## config.mk

```make
export PLATFORM = asap7
export DESIGN_NAME = gbt_link_init_seq
export DESIGN_NICKNAME = d
export VERILOG_FILES = /design/src/rtl/gbt_link_init_seq.sv
export SDC_FILE = /design/constraint.sdc
export NUM_CORES = 1
export LEC_CHECK = 0
export ABC_AREA = 0
export BUFFER_PORTS_ARGS = -buffer_cell BUFx3_ASAP7_75t_R
export CAP_MARGIN = 20
export CORE_ASPECT_RATIO = 1.2
export CORE_UTILIZATION = 50
export CORNER = BC
export DETAILED_ROUTE_END_ITERATION = 7
export PLACE_DENSITY = 0.74
export RECOVER_POWER = 50
export SLEW_MARGIN = 30
export SYNTH_ARGS = -nofsm -noshare
export SYNTH_HDL_FRONTEND = slang
export SYNTH_SLANG_ARGS = --single-unit
export TNS_END_PERCENT = 20
```

## constraint.sdc

```tcl
# times in ps, capacitances in fF
create_clock -name CLK -period 260 [get_ports CLK]
set_clock_uncertainty 20 [all_clocks]
set_input_delay 39 -clock CLK [delete_from_list [all_inputs] [get_ports CLK]]
set_output_delay 39 -clock CLK [all_outputs]
set_load 1 [all_outputs]
```

## src/rtl/gbt_link_init_seq.sv

```systemverilog
// gbt_link_init_seq: optical-link bring-up sequencer (QPLL -> GTX -> GBT) with per-phase timeouts and bounded retries
module gbt_link_init_seq #(
    parameter int          QPLL_RST_LEN = 16,
    parameter int          GTX_RST_LEN  = 16,
    parameter logic [19:0] WAIT_TMO     = 20'hFFFFF,
    parameter int          MAX_RETRY    = 3
) (
    input  logic       CLK,
    input  logic       RST,
    input  logic       RUN,
    input  logic       QPLL_LOCK,
    input  logic       TX_RST_DONE,
    input  logic       RX_RST_DONE,
    input  logic       RX_ALIGNED,
    input  logic       RESYNC,
    output logic       QPLL_RST,
    output logic       GTX_TX_RST,
    output logic       GTX_RX_RST,
    output logic       GBT_RST,
    output logic       LINK_READY,
    output logic       INIT_FAIL,
    output logic [3:0] RETRY_CNT,
    output logic [2:0] STATE
);
    typedef enum logic [2:0] {
        S_IDLE      = 3'd0,
        S_QPLL_RST  = 3'd1,
        S_W4QPLL    = 3'd2,
        S_GTX_RST   = 3'd3,
        S_W4RSTDONE = 3'd4,
        S_W4ALIGN   = 3'd5,
        S_READY     = 3'd6,
        S_FAIL      = 3'd7
    } state_t;

    localparam logic [19:0] Q_END = 20'(QPLL_RST_LEN - 1);
    localparam logic [19:0] G_END = 20'(GTX_RST_LEN - 1);
    localparam logic [19:0] T_END = WAIT_TMO - 20'd1;
    localparam logic [3:0]  R_MAX = 4'(MAX_RETRY);

    state_t      state_q, state_d;
    logic [19:0] timer_q, timer_d;
    logic [3:0]  retry_q, retry_d;
    logic [4:0]  out_q, out_d;
    logic        tmo;

    always_comb begin
        state_d = state_q;
        retry_d = retry_q;
        tmo     = 1'b0;
        if (state_q != S_IDLE && !RUN) begin
            state_d = S_IDLE;
            retry_d = '0;
        end else begin
            case (state_q)
                S_IDLE:      state_d = RUN ? S_QPLL_RST : S_IDLE;
                S_QPLL_RST:  if (timer_q == Q_END) state_d = S_W4QPLL;
                S_W4QPLL:    if (QPLL_LOCK) state_d = S_GTX_RST; else tmo = (timer_q == T_END);
                S_GTX_RST:   if (!QPLL_LOCK) state_d = S_QPLL_RST; else if (timer_q == G_END) state_d = S_W4RSTDONE;
                S_W4RSTDONE: if (TX_RST_DONE && RX_RST_DONE) state_d = S_W4ALIGN; else tmo = (timer_q == T_END);
                S_W4ALIGN:   if (RX_ALIGNED) state_d = S_READY; else tmo = (timer_q == T_END);
                S_READY:     if (!QPLL_LOCK) state_d = S_QPLL_RST; else if (!RX_ALIGNED || RESYNC) state_d = S_GTX_RST;
                S_FAIL:      if (RESYNC) begin state_d = S_QPLL_RST; retry_d = '0; end
                default:     state_d = S_IDLE;
            endcase
        end
        // retry budget exhausted parks in Fail with the count held at its ceiling
        if (tmo) begin
            state_d = (retry_q == R_MAX) ? S_FAIL : S_QPLL_RST;
            retry_d = (retry_q == R_MAX) ? retry_q : retry_q + 4'd1;
        end
        if (state_d == S_READY && state_q != S_READY) retry_d = '0;
        timer_d = (state_d != state_q) ? '0 : timer_q + {19'd0, ~&timer_q};
        case (state_d)
            S_IDLE, S_QPLL_RST:    out_d = 5'b11100;
            S_W4QPLL, S_GTX_RST:   out_d = 5'b01100;
            S_W4RSTDONE:           out_d = 5'b00100;
            S_W4ALIGN:             out_d = 5'b00000;
            S_READY:               out_d = 5'b00010;
            default:               out_d = 5'b11101;
        endcase
    end

    always_ff @(posedge CLK) begin
        if (RST) begin
            state_q <= S_IDLE;
            timer_q <= '0;
            retry_q <= '0;
            out_q   <= 5'b11100;
        end else begin
            state_q <= state_d;
            timer_q <= timer_d;
            retry_q <= retry_d;
            out_q   <= out_d;
        end
    end

    assign QPLL_RST   = out_q[4];
    assign GTX_TX_RST = out_q[3];
    assign GTX_RX_RST = out_q[3];
    assign GBT_RST    = out_q[2];
    assign LINK_READY = out_q[1];
    assign INIT_FAIL  = out_q[0];
    assign RETRY_CNT  = retry_q;
    assign STATE      = state_q;
endmodule

```

==> out/results.txt, run 1 <==
Routability-driven placement finished with a final weighted congestion of 0.505. The clock net in this run drives a total of 32 sinks. The final period utilization works out to 1.05.

The tools report the HPWL reported at the end of detailed placement as 417 µm. The die is 8.73 µm wide. STA puts the critical path data required time at 270 ps. Summed over all cells, the static leakage comes to 0.0295 µW.

The share of the synthesized area in the top cell type works out to 0.344. Derived from the worst setup path, the maximum achievable clock frequency is 3.68 GHz. Maximum fanout encountered on the critical timing path: 6. The final non-filler cell total is 361.

The tightest min-delay check is of the in2reg type. The die covers 87.9 µm². The worst-margin pin slew is 36.8 ps, and the data arrival at the endpoint of the critical path is 281 ps. The proportion of layout cells with a drive suffix above 1 was 0.515; the mean instance size in the synthesized netlist was 0.127 µm². Counting instances in the post-synthesis netlist gives the leading cell types as DFFHQNx1_ASAP7_75t_R, INVx1_ASAP7_75t_R, AND3x1_ASAP7_75t_R.

The run gives 0 as the count of final max-slew check failures. The run gives 0 as the final count of hold timing violations. For this run, the post-layout net count is 310. The number of max-cap violations came out at 0. Once placement finished, the instance area stood at 34.9 µm². In this run the core area contains 29 standard-cell rows. After synthesis the cells add up to 27.2 µm². Synthesis instantiated 33 different standard cells from the library. The setup path with the least slack is of type reg2reg. The finished cells cover 37.3 µm².

Library cell contributing the largest single delay on the critical path: DFFHQNx1_ASAP7_75t_R. For this run, the slowest stage of the critical path takes 50 ps. The number of levels in the clock H-tree was 2. After synthesis the netlist holds a flip-flop and latch count of 32. The worst path needs 272 ps of the cycle, external delays included.

TritonCTS built the clock tree. Aggregate global-route resource usage: 0.0844. The flow ran to the end, but the final reports show violations. The worst setup path is launched from a register. Share of flip-flops with an asynchronous set or reset after synthesis: 0.

The core region is 52.4 µm². For the Yosys warning count, the log shows 1. The quantity of I/O buffers inserted on ports was 20. Across the VDD grid, the largest voltage drop is 2.88 mV.

The tools report the kind of end point of the critical path as a register. The number of remaining DRC errors is 0. The sum of overflow across all layers after global routing was 0.

Once placement completed, the tool counted placed cells totaling 338. The most repeated library cell on the critical path is AND4x2_ASAP7_75t_R. For the number of global-route vias before repair, the log shows 2213.

For the normalized max-slew margin, the log shows 0.885. The number of antenna diodes in the final layout is 0. Insertion delay to the later sink of the worst-skew pair: 38 ps.

The signal on the critical path passes through OR4x1, NOR3x1, AND4x2, AO32x1, OR3x1, AND5x2, BUFx6f, AND4x2. After detailed routing, the number of vias per cell comes to 6.35. For the effective utilization at floorplan, the log shows 0.518. The tools report the final worst setup slack as -11.8 ps.

The detailed router's first-iteration violation count came out at 44. Setup repair after global routing could not meet its margin everywhere. The number of failing setup endpoints in the final timing report was 25. The largest net degree at the start of global routing was 11; the synthesis-to-layout area growth was 37.4%.

Most instantiated library cell after synthesis: DFFHQNx1_ASAP7_75t_R. After detailed routing, the average wire length per cell comes to 1.58 µm. No sink is reached through more buffers than the 2 on the longest clock path. The tools report the total wirelength of the detailed-routed design as 569 µm.

Cell chosen for the clock root: BUFx2_ASAP7_75t_R. Clock-pin slew of the registers on the worst-case setup and hold paths: 24 ps. The worst setup slack before clock tree synthesis was -17.5 ps; the number of cells on the worst reg-to-reg path was 8.

The first global-routing pass estimated 942 µm of wire. The die is 10.1 µm tall. In this run, CTS created clock tree buffers numbering 5. In the synthesized netlist, the number of instances is 214. DFFHQNx1_ASAP7_75t_R takes more of the synthesized area than any other cell.

The checks that failed: setup timing. For the net count after synthesis, the log shows 222. The detailed router placed 2293 vias in this run.

Before antenna repair, the detailed router went through 2 iterations. The tools report the I/O pin count as 21. The sequential area share after synthesis is 0.344.

The power density relative to cell area came out at 9130 nW/µm². The most used flip-flop cell after synthesis is DFFHQNx1_ASAP7_75t_R. Along the worst hold path, the cell count comes to 3. Ranked by total cell area, the synthesized netlist is headed by DFFHQNx1_ASAP7_75t_R, AND3x1_ASAP7_75t_R, XOR2x2_ASAP7_75t_R.

The detail route stage leaves a number of antenna-violating nets equal to 0.
[worst paths after layout]
kind | from | endpoint | slack (ps)
max | timer_q[17] | timer_q[8] | -12
min | RST | STATE[1] | 4
max reg2reg | timer_q[17] | timer_q[8] | -12
min reg2reg | timer_q[17] | timer_q[17] | 34
[worst max-delay path, delay by kind of cell (launching register included)]
kind                   cells  cell delay, ps
flip-flops                 1              50
buffers and inverters      1              17
AND/OR/NAND/NOR            6             149
AO/OA/AOI/OAI              1              26
[cell usage in the layout (no fill, tap or decap), types with 8 or more instances in the layout]
master | netlist | layout
BUFx3_ASAP7_75t_R | 4 | 71
DFFHQNx1_ASAP7_75t_R | 32 | 30
INVx1_ASAP7_75t_R | 22 | 21
AND3x1_ASAP7_75t_R | 20 | 20
BUFx2_ASAP7_75t_R | 4 | 15
OR3x1_ASAP7_75t_R | 12 | 12
NOR2x1_ASAP7_75t_R | 12 | 11
AO21x1_ASAP7_75t_R | 11 | 11
OR4x1_ASAP7_75t_R | 10 | 9
OR2x2_ASAP7_75t_R | 8 | 8
AND2x2_ASAP7_75t_R | 8 | 8
AND4x1_ASAP7_75t_R | 8 | 8
OAI21x1_ASAP7_75t_R | 8 | 8
AND4x2_ASAP7_75t_R | 8 | 8
BUFx6f_ASAP7_75t_R | 1 | 8
[sequential cells by signal, indices dropped and copies added (netlist names)]
name,flops
STATE,3
RETRY_CNT,4
timer_q,20
out_q,5
[cells by family (layout without fill, tap and decap cells)]
kind of cell,Yosys count,count (layout),synth area share
xor+xnor,13,15,0.0768
flops,32,32,0.344
compound gates,37,37,0.152
buf+inv,33,120,0.0709
simple gates,99,99,0.357
[per-layer routing]
metal / share of wire / up-vias / wire length, µm / track usage
M3: 0.54 / 116 / 310 / 0.197
M2: 0.36 / 1231 / 203 / 0.165
M1: - / 931 / - / -
M7: 0 / - / 0 / 0
M6: 0 / 0 / 0 / 0
M5: 0.021 / 0 / 12 / 0.0217
M4: 0.076 / 15 / 43 / 0.0209
[cell type report]
type | instances | area [µm²]
multi-input combinational | 151 | 16.5
tap | 58 | 1.69
timing repair buffer | 89 | 8.11
clock buffer | 7 | 0.598
sequential | 32 | 9.36
clock inverter | 1 | 0.0729
inverter | 23 | 1.04
fill | 283 | 15.1
[per-stage QoR]
stage                     hold WS, ps  total power [µW]   util  TNS (ps)
after global routing             2.16               347  0.712      -368
final                            3.87               341  0.712      -194
after detailed placement         30.8               231  0.666      -250
after global placement           30.4               231  0.666      -206
after floorplan                  18.2               216      -      -435
after CTS                        2.85               340  0.713     -80.5
[report_power, final]
part	switching [µW]	internal [µW]
registers	0.729	186
clock network	67.7	46.4
logic	18.1	22.1
total	86.5	254
[repair_timing]
item / in CTS / in global routing
gates resized for setup: 7 / 3
endpoints found under the setup margin: 22 / 29
pin swaps: 21 / 8
endpoints found under the hold margin: 3 / 0
setup buffers: 10 / 0
gates cloned: 4 / 0
hold buffers: 1 / 0
No activity file was read; power rests on OpenSTA's default activity.
==> run 2, diff against run 1 <==
SETUP_SLACK_MARGIN = 30.0   (was not set)
==> run 2 against run 1 <==
Die area did not move. Clock power about the same. Sequential cell count unchanged. The run still ends with setup timing unresolved. Global-route usage is essentially flat. Sequential share of layout area hardly changed. Count of clock-buffer cells in the layout unchanged. Register-to-register slack is essentially flat. Fmax hardly changed. Combinational power barely moved. Largest cell class unchanged.
==> out/results.txt, run 2 (synthesis results as in run 1) <==
For the first-pass detailed-route iteration total, the log shows 3 (was 2). The cell chosen for the clock root was BUFx2_ASAP7_75t_R (unchanged). The multi-input gate area in the final layout was 16.5 µm² (about the same). For the area enclosed by the die boundary, the log shows 87.9 µm² (unchanged).

Die span in x: 8.73 µm (unchanged). The maximum VDD drop was 2.87 mV (was 2.88 mV); the normalized max-slew margin was 0.884 (was 0.885). The most common library cell in the layout ignoring fill and taps is BUFx3_ASAP7_75t_R (unchanged). The quantity of I/O buffers inserted on ports works out to 20 (unchanged). The logs give 0.505 (unchanged) for the final estimated routing congestion in global placement and 11 (unchanged) for the largest net degree at the start of global routing. The logs give -12 ps (about the same) for the internal reg-to-reg setup slack and 338 (unchanged) for the number of cells after detailed placement.

Worst-margin pin slew: 37.3 ps (was 36.8 ps). Kind of end point of the critical path: a register (unchanged). The flip-flop count of the largest register after layout was 20 (unchanged); the power density relative to cell area was 9090 nW/µm² (was 9130 nW/µm²).

The clock-pin slew of the registers on the worst-case setup and hold paths works out to 24 ps (about the same). The maximum frequency from static timing analysis was 3.68 GHz (about the same); the per-cell via count in the routed design was 6.33 (was 6.35). I/O pin count: 21 (unchanged).

For the area of the core, the log shows 52.4 µm² (unchanged). The final count of hold timing violations came out at 0 (unchanged). The run gives 417 µm (unchanged) as the HPWL reported at the end of detailed placement. First-pass GRT wire length: 946 µm (was 942 µm). For the final worst setup slack, the log shows -11.7 ps (was -11.8 ps). For the final core utilization, the log shows 0.713 (was 0.712). The run gives 48 (was 44) as the detailed router's first-iteration violation count. The largest buffer count on any clock path is 2 (unchanged), and the count of final max-slew check failures is 0 (unchanged).

Violated checks: setup timing (unchanged). Most frequent cells in the layout: BUFx3_ASAP7_75t_R, DFFHQNx1_ASAP7_75t_R, INVx1_ASAP7_75t_R (unchanged). Insertion delay to the later sink of the worst-skew pair: 38 ps (about the same). The startpoint class of the critical path was a register (unchanged). The remaining antenna violation count after routing was 0 (unchanged). The average wire per cell in the routed design works out to 1.58 µm (about the same).

The logs give 29 (unchanged) for the number of core rows and 25 (unchanged) for the number of failing setup endpoints in the final timing report. The tools report the aggregate global-route resource usage as 0.0847 (was 0.0844). The effective utilization at floorplan was 0.518 (unchanged). The sum of overflow across all layers after global routing is 0 (unchanged). For the total wirelength of the detailed-routed design, the log shows 570 µm (was 569 µm). For the register cell area after layout, the log shows 9.36 µm² (unchanged).

The start-to-end type of the worst setup path was reg2reg (unchanged). The final non-filler cell total is 361 (unchanged), and the chip height is 10.1 µm (unchanged). The required arrival time at the worst endpoint is 270 ps (about the same), and the number of max-cap violations is 0 (unchanged).

The antenna cell count was 0 (unchanged). The tools report the number of remaining DRC errors as 0 (unchanged). TritonCTS built the clock tree.

Setup repair after global routing could not meet its margin everywhere. The maximum fanout encountered on the critical timing path is 6 (unchanged). The number of inserted filler cells in the final layout is 287 (was 283). The data arrival at the endpoint of the critical path is 282 ps (was 281 ps), and the number of global-route vias before repair is 2219 (was 2213). The synthesis-to-layout area growth was 37.7% (was 37.4%). The register with the most flip-flops was timer_q (unchanged).

The number of clock sinks was 32 (unchanged). The worst min-delay path class is in2reg (unchanged). Total number of vias: 2285 (was 2293). The number of levels in the clock H-tree came out at 2 (unchanged).

The time the worst path needs with I/O delays and setup was 272 ps (about the same). The number of nets in the final layout is 310 (unchanged). The run gives 0.0296 µW (was 0.0295 µW) as the leakage power total. The final period utilization came out at 1.05 (about the same).

The total CTS buffers came out at 5 (unchanged). The total power is 340 µW (was 341 µW), and the proportion of layout cells with a drive suffix above 1 is 0.518 (was 0.515). The flow ran to the end, but the final reports show violations.
## run 2: worst max-delay path: stages (launching register included)
cell and delay (ps):
DFFHQNx1_ASAP7_75t_R 50, OR4x1_ASAP7_75t_R 34, NOR3x1_ASAP7_75t_R 12, AND4x2_ASAP7_75t_R 30
AO32x1_ASAP7_75t_R 26, OR3x1_ASAP7_75t_R 15, AND5x2_ASAP7_75t_R 34, BUFx6f_ASAP7_75t_R 17
AND4x2_ASAP7_75t_R 24
## run 2: final cells by class
type	instances	area share
Clock buffer	7	0.0160
Sequential cell	32	0.250
Tap cell	58	0.0452
Timing Repair Buffer	89	0.218
Clock inverter	1	0.00195
Inverter	23	0.0277
Multi-Input combinational cell	151	0.441
## run 2: path summary, 6_finish.rpt
path / start / end / cells after the start
setup / recovery: timer_q[17] / timer_q[8] / 8
hold reg to reg: timer_q[17] / timer_q[17] / 2
setup reg to reg: timer_q[17] / timer_q[8] / 8
hold / removal: RST / STATE[1] / 3
## run 2: routing by layer
metal,track usage,vias up,routed length (µm)
M6,0,0,0
M5,0.0217,0,12
M1,-,931,-
M3,0.197,97,312
M2,0.166,1242,204
M4,0.0209,15,41
M7,0,-,0
## run 2: metrics by stage
step	hold WS [ps]	TNS [ps]	setup slack [ps]	area, µm²
global placement	30.4	-206	-15.4	34.9
detailed placement	30.8	-250	-17.5	34.9
finish	3.72	-194	-11.7	37.4
floorplan	18.2	-435	-24.6	27.2
CTS	2.85	-80.1	-6.93	37.4
global route	2.16	-363	-18.0	37.4
## run 2: power breakdown
group / total (µW) / internal (µW) / switching [µW]
Clock: 113 / 46.4 / 67.1
Sequential: 186 / 186 / 0.730
Combinational: 40.2 / 22.1 / 18.1
## run 2: timing repair
item | CTS | global route
hold buffers | 1 | 0
resized for setup | 9 | 3
setup endpoints to repair | 30 | 32
pin swaps | 25 | 12
gates cloned | 4 | 0
hold endpoints to repair | 3 | 0
setup buffers | 10 | 0
==> run 3, diff against run 2 <==
--- a/config.mk
+++ b/config.mk
@@ -7,3 +7,2 @@
 export LEC_CHECK = 0
-export ABC_AREA = 0
 export BUFFER_PORTS_ARGS = -buffer_cell BUFx3_ASAP7_75t_R
==> constraint.sdc (replaced) <==
# times in ps, capacitances in fF
create_clock -name CLK -period 260 [get_ports CLK]
set_clock_uncertainty 20 [all_clocks]
set_input_delay 52 -clock CLK [delete_from_list [all_inputs] [get_ports CLK]]
set_output_delay 52 -clock CLK [all_outputs]
set_load 1 [all_outputs]
==> run 3 against run 2 <==
The run still ends with setup timing unresolved. Via count is 5.5% lower. Total power is 7.3% lower. Clock power decreased by 22%. Sequential cell count unchanged. Critical path type unchanged. Critical endpoint unchanged. Highest routed layer unchanged.
==> out/results.txt, run 3 (synthesis results as in run 1) <==
The run finished, with violations left. Violated checks: setup timing (unchanged). For the sum of negative setup slack, the log shows -176 ps (was -194 ps). Setup repair after global routing could not meet its margin everywhere.

The most common library cell in the layout ignoring fill and taps is BUFx3_ASAP7_75t_R (unchanged). The flip-flop count of the largest register after layout was 20 (unchanged). The insertion delay to the later sink of the worst-skew pair was 36 ps (was 38 ps).

The number of core rows is 29 (unchanged). The tools report the startpoint class of the critical path as a register (unchanged). The antenna cell count is 0 (unchanged), and the multi-input gate area in the final layout is 16.1 µm² (was 16.5 µm²).

The final period utilization is 1.04 (was 1.05). The power density relative to cell area was 8770 nW/µm² (was 9090 nW/µm²); the clock-pin slew of the registers on the worst-case setup and hold paths was 20 ps (was 24 ps). Most frequent cells in the layout: BUFx3_ASAP7_75t_R, DFFHQNx1_ASAP7_75t_R, INVx1_ASAP7_75t_R, AND3x1_ASAP7_75t_R, BUFx2_ASAP7_75t_R (was BUFx3_ASAP7_75t_R, DFFHQNx1_ASAP7_75t_R, INVx1_ASAP7_75t_R). The first-pass detailed-route iteration total is 3 (unchanged), and the average wire per cell in the routed design is 1.52 µm (was 1.58 µm). The run gives 0.901 (was 0.884) as the normalized max-slew margin.

The start-to-end type of the worst setup path is reg2reg (unchanged). The worst hold-check slack was 7.22 ps (was 3.72 ps). The run gives 0.505 (about the same) as the final estimated routing congestion in global placement. The logs give 52.4 µm² (unchanged) for the area of the core and 5 (unchanged) for the total CTS buffers.

The launch point of the critical path was STATE[0] (was timer_q[17]). The first-pass GRT wire length was 872 µm (was 946 µm). Register with the most flip-flops: timer_q (unchanged).

For the number of levels in the clock H-tree, the log shows 2 (unchanged). Final count of hold timing violations: 0 (unchanged). The logs give 0.0768 (was 0.0847) for the aggregate global-route resource usage and 9.36 µm² (unchanged) for the register cell area after layout. The number of global-route vias before repair is 2087 (was 2219).

The effective utilization at floorplan is 0.518 (unchanged). The run gives 0 (unchanged) as the remaining antenna violation count after routing. The tools report the beginning of the worst register-to-register path as STATE[0] (was timer_q[17]). The proportion of layout cells with a drive suffix above 1 works out to 0.500 (was 0.518).

The maximum frequency from static timing analysis is 3.69 GHz (was 3.68 GHz), and the sum of overflow across all layers after global routing is 0 (unchanged). For the number of max-cap violations, the log shows 0 (unchanged). The count of final max-slew check failures was 0 (unchanged); the maximum VDD drop was 2.27 mV (was 2.87 mV). TritonCTS built the clock tree. The run gives 2 (unchanged) as the largest buffer count on any clock path. The logs give -15.9 ps (was -17.5 ps) for the worst setup slack before clock tree synthesis and 87.9 µm² (unchanged) for the area enclosed by the die boundary.

Worst min-delay path class: in2reg (unchanged). The tools report the data arrival at the endpoint of the critical path as 279 ps (was 282 ps). For the hold buffer count at cts, the log shows 0 (was 1).

The total power is 315 µW (was 340 µW), and the chip height is 10.1 µm (unchanged). The total number of vias was 2159 (was 2285). The number of nets in the final layout came out at 299 (was 310). The number of remaining DRC errors came out at 0 (unchanged). For the number of inserted filler cells in the final layout, the log shows 290 (was 287). The largest net degree at the start of global routing came out at 11 (unchanged).

Hold path startpoint: RST (unchanged). For the leakage power total, the log shows 0.0279 µW (was 0.0296 µW). The run gives 406 µm (was 417 µm) as the HPWL reported at the end of detailed placement. Kind of end point of the critical path: a register (unchanged). The die span in x was 8.73 µm (unchanged).

The number of failing setup endpoints in the final timing report was 22 (was 25). The total wirelength of the detailed-routed design is 530 µm (was 570 µm). The worst-margin pin slew came out at 31.7 ps (was 37.3 ps).

The tools report the cell chosen for the clock root as BUFx2_ASAP7_75t_R (unchanged). For the final worst setup slack, the log shows -11.3 ps (was -11.7 ps). The synthesis-to-layout area growth was 32.4% (was 37.7%); the quantity of I/O buffers inserted on ports was 20 (unchanged). For the final non-filler cell total, the log shows 348 (was 361). The time the worst path needs with I/O delays and setup was 271 ps (was 272 ps). The required arrival time at the worst endpoint was 268 ps (was 270 ps). The number of clock sinks is 32 (unchanged), and the maximum fanout encountered on the critical timing path is 5 (was 6). The tools report the number of cells after detailed placement as 336 (was 338). The run gives 21 (unchanged) as the I/O pin count. Per-cell via count in the routed design: 6.20 (was 6.33). Detailed router's first-iteration violation count: 31 (was 48).
-- run 3: metrics by stage --
step | instance area [µm²] | utilization
2_1_floorplan | 27.2 | -
5_1_grt | 36.0 | 0.686
3_3_place_gp | 34.8 | 0.664
3_5_place_dp | 34.8 | 0.664
4_1_cts | 36.1 | 0.688
6_report | 36.0 | 0.686
-- run 3: where the power goes --
part / leakage, µW / switching (µW) / total [µW] / internal, µW
logic: 0.0224 / 17.8 / 40.0 / 22.2
clock network: 0.000261 / 57.5 / 88.5 / 31.0
registers: 0.00524 / 0.821 / 187 / 186
total: 0.0279 / 76.1 / 315 / 239
-- run 3: cell type report --
type / count / area share
inverters: 23 / 0.0292
clock buffers: 6 / 0.0122
multi-input cells: 149 / 0.446
flip-flops and latches: 32 / 0.260
repair buffers: 80 / 0.205
well taps: 58 / 0.0470
-- run 3: path summary, 6_finish.rpt --
| kind | endpoint | slack (ps) | depth (start not counted) |
|---|---|---|---|
| worst min-delay path | STATE[1] | 7 | 2 |
| worst max register to register | timer_q[8] | -11 | 10 |
| worst max-delay path | timer_q[8] | -11 | 10 |
| worst min register to register | timer_q[19] | 29 | 2 |
-- run 3: per-layer routing --
metal | vias up | routed length, µm | GRT usage
M4 | 13 | 31 | 0.0246
M3 | 71 | 285 | 0.176
M5 | 0 | 10 | 0.0177
M6 | 0 | 0 | 0
M1 | 907 | - | -
M7 | - | 0 | 0
M2 | 1168 | 202 | 0.150
-- run 3: timing repair --
action,CTS,global route
setup buffers,3,0
gates cloned,3,0
resized for setup,10,2
pin swaps,26,7
endpoints found under the setup margin,31,30
-- run 3: worst max-delay path, stage by stage, from the launching register on --
cell	delay (ps)
DFFHQNx1_ASAP7_75t_R	44
BUFx6f_ASAP7_75t_R	17
BUFx3_ASAP7_75t_R	15
XNOR2x2_ASAP7_75t_R	25
AND3x1_ASAP7_75t_R	13
OR3x1_ASAP7_75t_R	20
OA21x2_ASAP7_75t_R	20
OAI21x1_ASAP7_75t_R	11
AND5x2_ASAP7_75t_R	37
BUFx6f_ASAP7_75t_R	17
AND4x2_ASAP7_75t_R	23
